## src/rtl/fp_div_pkg.sv

```systemverilog
// fp_div_pkg: shared width helpers and defaults for the signed fixed-point divider
//   prod_w  : width of the dividend x reciprocal product
//   rnd_pos : bit position of the round-half-up constant
//   sat_max : most positive signed pattern for a given word length
//   sat_min : most negative signed pattern for a given word length
package fp_div_pkg;

    localparam int DEF_WI      = 10;
    localparam int DEF_WF      = 10;
    // Shared with the fp_sRec instantiation so both pipelines stay aligned.
    localparam int DEF_REC_LAT = 4;

    function automatic int prod_w(input int wl, input int wio, input int wfo);
        return wl + wio + wfo;
    endfunction

    function automatic int rnd_pos(input int wfo);
        return wfo - 1;
    endfunction

    function automatic logic [127:0] sat_max(input int wl);
        return (128'd1 << (wl - 1)) - 128'd1;
    endfunction

    function automatic logic [127:0] sat_min(input int wl);
        return 128'd1 << (wl - 1);
    endfunction

endpackage

```

## src/rtl/fp_delay_line.sv

```systemverilog
// fp_delay_line: CE-gated, asynchronously cleared shift register
//   CLK, nRST : clock, async active-low clear
//   CE        : advance enable
//   d         : word entering the line
//   q         : word delayed by DEPTH enabled cycles
module fp_delay_line #(
    parameter int DEPTH = 4,
    parameter int W     = 8
) (
    input  logic         CLK,
    input  logic         nRST,
    input  logic         CE,
    input  logic [W-1:0] d,
    output logic [W-1:0] q
);

    logic [W-1:0] sr_q [DEPTH];

    always_ff @(posedge CLK or negedge nRST) begin
        if (!nRST) begin
            for (int i = 0; i < DEPTH; i++) sr_q[i] <= '0;
        end else if (CE) begin
            sr_q[0] <= d;
            for (int i = 1; i < DEPTH; i++) sr_q[i] <= sr_q[i-1];
        end
    end

    assign q = sr_q[DEPTH-1];

endmodule

```

## src/rtl/fp_sdiv_post.sv

```systemverilog
// fp_sdiv_post: dividend x reciprocal post-multiply with round, saturate and div-by-zero
//   CLK, nRST, CE : clock, async active-low reset, clock enable
//   in_valid      : dividend/divisor pair presented this cycle
//   din_a         : dividend, signed WI.WF
//   div0_in       : divisor is zero
//   rec           : reciprocal from fp_sRec, signed WIO.WFO, REC_LAT cycles later
//   out_valid     : dout holds a new quotient
//   dout          : quotient, signed WI.WF, saturated
//   ovf           : saturation or divide-by-zero for this dout
module fp_sdiv_post
    import fp_div_pkg::*;
#(
    parameter int WI      = DEF_WI,
    parameter int WF      = DEF_WF,
    parameter int WL      = WI + WF,
    parameter int WIO     = WF + 2,
    parameter int WFO     = WI + WL,
    parameter int REC_LAT = DEF_REC_LAT
) (
    input  logic               CLK,
    input  logic               nRST,
    input  logic               CE,
    input  logic               in_valid,
    input  logic [WL-1:0]      din_a,
    input  logic               div0_in,
    input  logic [WIO+WFO-1:0] rec,
    output logic               out_valid,
    output logic [WL-1:0]      dout,
    output logic               ovf
);

    localparam int RW = WIO + WFO;
    localparam int PW = prod_w(WL, WIO, WFO);
    localparam logic [PW-1:0] RND     = PW'(1) << rnd_pos(WFO);
    localparam logic [WL-1:0] SAT_MAX = WL'(sat_max(WL));
    localparam logic [WL-1:0] SAT_MIN = WL'(sat_min(WL));

    logic          v_dl, z_dl;
    logic [WL-1:0] a_dl;

    fp_delay_line #(.DEPTH(REC_LAT), .W(WL + 2)) u_align (
        .CLK  (CLK),
        .nRST (nRST),
        .CE   (CE),
        .d    ({in_valid, div0_in, din_a}),
        .q    ({v_dl, z_dl, a_dl})
    );

    // Both operands are sign-extended to the product width, so the low PW
    // bits of the unsigned product are the exact two's complement result.
    logic [PW-1:0] p_d, p_q;
    logic          v1_q, z1_q, s1_q, nz1_q;

    assign p_d = {{(PW-WL){a_dl[WL-1]}}, a_dl} * {{(PW-RW){rec[RW-1]}}, rec};

    always_ff @(posedge CLK or negedge nRST) begin
        if (!nRST) begin
            p_q   <= '0;
            v1_q  <= 1'b0;
            z1_q  <= 1'b0;
            s1_q  <= 1'b0;
            nz1_q <= 1'b0;
        end else if (CE) begin
            p_q   <= p_d;
            v1_q  <= v_dl;
            z1_q  <= z_dl;
            s1_q  <= a_dl[WL-1];
            nz1_q <= |a_dl;
        end
    end

    // |p| <= 2^(PW-2), so adding the rounding constant cannot wrap.
    logic [PW-1:0] rnd;
    logic [WIO:0]  hi;
    logic          fits, ovf_d;
    logic [WL-1:0] dout_d;
    logic          unused_rnd;

    always_comb begin
        rnd    = p_q + RND;
        hi     = rnd[PW-1:WFO+WL-1];
        fits   = (&hi) | ~(|hi);
        dout_d = z1_q ? (s1_q ? SAT_MIN : (nz1_q ? SAT_MAX : '0))
               : fits ? rnd[WFO+WL-1:WFO]
               : (rnd[PW-1] ? SAT_MIN : SAT_MAX);
        ovf_d  = z1_q | ~fits;
    end

    assign unused_rnd = ^rnd[WFO-1:0];

    logic          ov_q, ovf_q;
    logic [WL-1:0] dout_q;

    always_ff @(posedge CLK or negedge nRST) begin
        if (!nRST) begin
            ov_q   <= 1'b0;
            dout_q <= '0;
            ovf_q  <= 1'b0;
        end else if (CE) begin
            ov_q <= v1_q;
            if (v1_q) begin
                dout_q <= dout_d;
                ovf_q  <= ovf_d;
            end
        end
    end

    assign out_valid = ov_q;
    assign dout      = dout_q;
    assign ovf       = ovf_q;

endmodule

```

## config.mk

```make
export PLATFORM = asap7
export DESIGN_NAME = fp_sdiv_post
export DESIGN_NICKNAME = d
export VERILOG_FILES = /design/src/rtl/fp_div_pkg.sv /design/src/rtl/fp_delay_line.sv /design/src/rtl/fp_sdiv_post.sv
export SDC_FILE = /design/constraint.sdc
export NUM_CORES = 2
export LEC_CHECK = 0
export ABC_AREA = 1
export BUFFER_PORTS_ARGS = -buffer_cell BUFx2_ASAP7_75t_R
export CAP_MARGIN = 10
export CORE_ASPECT_RATIO = 1.1
export CORE_MARGIN = 2
export CORE_UTILIZATION = 35
export CORNER = BC
export DETAILED_ROUTE_END_ITERATION = 6
export GPL_TIMING_DRIVEN = 0
export SETUP_SLACK_MARGIN = 2.0
export SYNTH_ARGS = -nofsm -noshare
export SYNTH_HDL_FRONTEND = slang
export SYNTH_SLANG_ARGS = --single-unit
export TNS_END_PERCENT = 30
```

## constraint.sdc

```tcl
# times in ps, capacitances in fF
create_clock -name CLK -period 1560 [get_ports CLK]
set_input_delay 312 -clock CLK [delete_from_list [all_inputs] [get_ports CLK]]
set_output_delay 312 -clock CLK [all_outputs]
set_load 2 [all_outputs]
```

==> results.md <==
* Final Cell Area at 540.8 um2
* DR iter-0 viols at 962
* Hold Crit Depth at 1
* Setup Fix Bufs, Post-CTS at 0
* HP Start: u_align.sr_q[62]$_DFFE_PN0P_
* Max Fanout on Critical Path at 10
* Core footprint at 1440 um2
* Buf+Inv Stages, Crit Path at 9
* DRC errors left at 0
* CTS clock-pin slew for the worst setup and hold paths at 10 ps
* I/O Buffers at 75
* Reg-to-Reg End: p_q[61]$_DFFE_PN0P_
* Site Rows at 147
* Post-synth top area share at 31.54%
* R2R cell count at 27
* Tot GR Track Use at 9.287%
* Top cells by count, synth: INVx1 (1606), NOR2x1 (999), FAx1 (788), AO21x1 (243), AND2x2 (194)
* #FFs+latches synth at 147
* CTS buffer count at 17
* Max_slew headroom at 31.96%
* Drt via density at 6.610
* # hold bufs at CTS at 0
* Total Routed Length at 13490 um
* Via count of the routed design at 36.19k
* Fraction of registers with async set/reset at 100.0%
* Worst flop-to-flop path startpoint: u_align.q[11]$_DFFE_PN0P_
* Synth warnings at 1
* Top delay family on crit path: adder cells
* Critical path class: input port to flip-flop
* Synth Instances at 4851
* DR WL/cell at 2.464 um
* Fin. Hold Viols at 0
* # IOs at 89
* Root buffer cell: BUFx8
* Final #Nets at 5949
* Fin crit share at 63.63%
* Top-count cell post-synth: INVx1
* Total grt overflow at 0
* Share of layout cells above drive strength 1 at 14.69%
* Endpoint with the worst hold slack: u_align.sr_q[62]$_DFFE_PN0P_
* CP Launch Type: input port
* # setup viols final at 0
* Global-route wire length before repair at 20420 um
* TNS Setup at 0 ps
* Highest clock rate at 1007 MHz
* Worst hold path class: flip-flop to flip-flop
* WP data required at 1600 ps
* Vias in the first global route at 34.80k
* Initial core utilization at 35.40%
* TritonCTS Sinks at 147
* Main synth FF type: DFFASRHQNx1
* Post-DP HPWL at 11780 um
* Routability congestion estimate from global placement at 0.6273
* DIE WIDTH at 40.39 um
* Slowest stage cell, crit path: FAx1
* Pin count of the biggest net entering global routing at 54
* Crit-path max cell delay at 58 ps
* TritonCTS clock tree: done
* PostCTS Resize Cnt at 0
* Least-Margin Pin Slew at 217.7 ps
* Area contributors post-synth: FAx1 (32%), NOR2x1 (17%), INVx1 (14%), DFFASRHQNx1 (11%), XOR2x2 (5.7%)
* Unrepaired setup endpoints after global routing: false
* Area of placed instances at 533.5 um2
* Antenna Cells at 0
* Final Critical Period at 992.6 ps
* Htree depth at 4
* Post-synth top area cell: FAx1
* Clock Latency Late Sink at 61 ps
* CP arrival at 1032 ps
* Mapped Area at 509.9 um2
* Pins Over Slew Limit at 0
* Post-route ant nets at 0
* Pre-antenna DRT Iters at 5
* Area Growth Syn to Fin at 6.062%
* Status: finished, final reports clean
* Max_cap viols at 0
* Mean Syn Cell Area at 0.1051 um2
* Die Y-Extent at 44.03 um
* Netlist cell types at 42
* Critical Path End Type: flip-flop
* Seq/Total Area, Yosys at 10.93%
* Full die area at 1779 um2
* Crit path from: rec[27]
* R2R Setup Slk at 774 ps
* Max Root-Sink Buffers at 2
* Clock Skews at 6.113 ps
[cell type report]
cell class	count	area, um2
buffer	184	13.69
clock buffer	20	5.788
clock inverter	12	1.560
fill	7498	899.5
inverter	1608	70.36
multi-input combinational	2911	370.1
sequential	147	55.72
tap	368	10.73
tie	147	6.430
timing repair buffer	78	6.444
[logic make-up after synthesis]
logic type      count (synthesis)  synth area share [%]
xor+xnor                      207                 6.514
other cells                     1              0.008578
buf+inv                      1792                 16.48
flops                         147                 10.93
simple gates                 1452                 25.27
compound gates                459                 9.118
fa+ha+maj                     793                 31.67
[state kept, by name, summed over array words and instances (netlist names)]
signal,count
dout,20
nz1_q,1
out_valid,1
ovf,1
p_q,33
s1_q,1
u_align.q,22
u_align.sr_q,66
v1_q,1
z1_q,1
[routing by layer]
layer | track usage [%] | up-vias | routed length [um] | share of wire (%)
M1 | - | 12132 | - | -
M2 | 20.60 | 21233 | 4346 | 32
M3 | 19.72 | 2620 | 6939 | 51
M4 | 3.613 | 200 | 1961 | 15
M5 | 1.092 | 6 | 241 | 1.8
M6 | 0 | 0 | 2 | 0.015
M7 | 0 | - | 0 | 0
[metrics by stage]
stage,std cells,setup slack (ps),utilization (%),hold WS [ps]
global placement,5440,513.9,36.97,38.87
global route,5475,538.7,37.55,40.46
detailed placement,5443,508.9,37.04,39.03
CTS,5475,566.7,37.55,39.50
floorplan,4997,594.8,-,36.88
finish,5475,567.4,37.55,39.65
[cells in the final DEF (no fill, tap or decap), drive strengths merged]
cell       netlist  routed
FA             788     788
MAJ              5       5
AO32             6       6
AND2           196     196
DFFASRHQN      147     147
OAI22            1       1
AOI22            3       3
OR5              1       1
XNOR2           26      26
NAND3            5       5
AOI211           1       1
NOR2          1005    1005
BUF            184     282
OA22             1       1
CKINVDC          0       2
NOR3             4       4
AND4             6       6
XOR2           181     181
OAI21           63      63
NAND2          186     186
INV           1608    1618
AND5             5       5
AOI221           2       2
OA21            29      29
AOI21          107     107
OR2              3       3
OR4              2       2
TIEHI            1     147
OR3              3       3
AO21           243     243
AND3            36      36
AO221            3       3
[worst reg2reg max path, delay by kind of cell, from the launching register on]
family	cells	stage delay, ps
DFF	1	39
buffers and inverters	9	214
AOI/OAI and AO/OA	6	119
adders and majority gates	7	275
xor gates and xnor gates	2	56
and+or+nand+nor	3	66
[worst max path at each step]
stage / slack, ps / endpoint / depth (start not counted)
2_1_floorplan: 595 / p_q[60]$_DFFE_PN0P_ / 22
3_3_place_gp: 514 / p_q[60]$_DFFE_PN0P_ / 23
3_5_place_dp: 509 / p_q[61]$_DFFE_PN0P_ / 27
4_1_cts: 567 / p_q[61]$_DFFE_PN0P_ / 27
5_1_grt: 539 / p_q[61]$_DFFE_PN0P_ / 27
6_report: 567 / p_q[61]$_DFFE_PN0P_ / 27
Power is left out: the tool's default activity adds up to more than one toggle a clock period on the data nets, which glitch-free logic cannot reach.
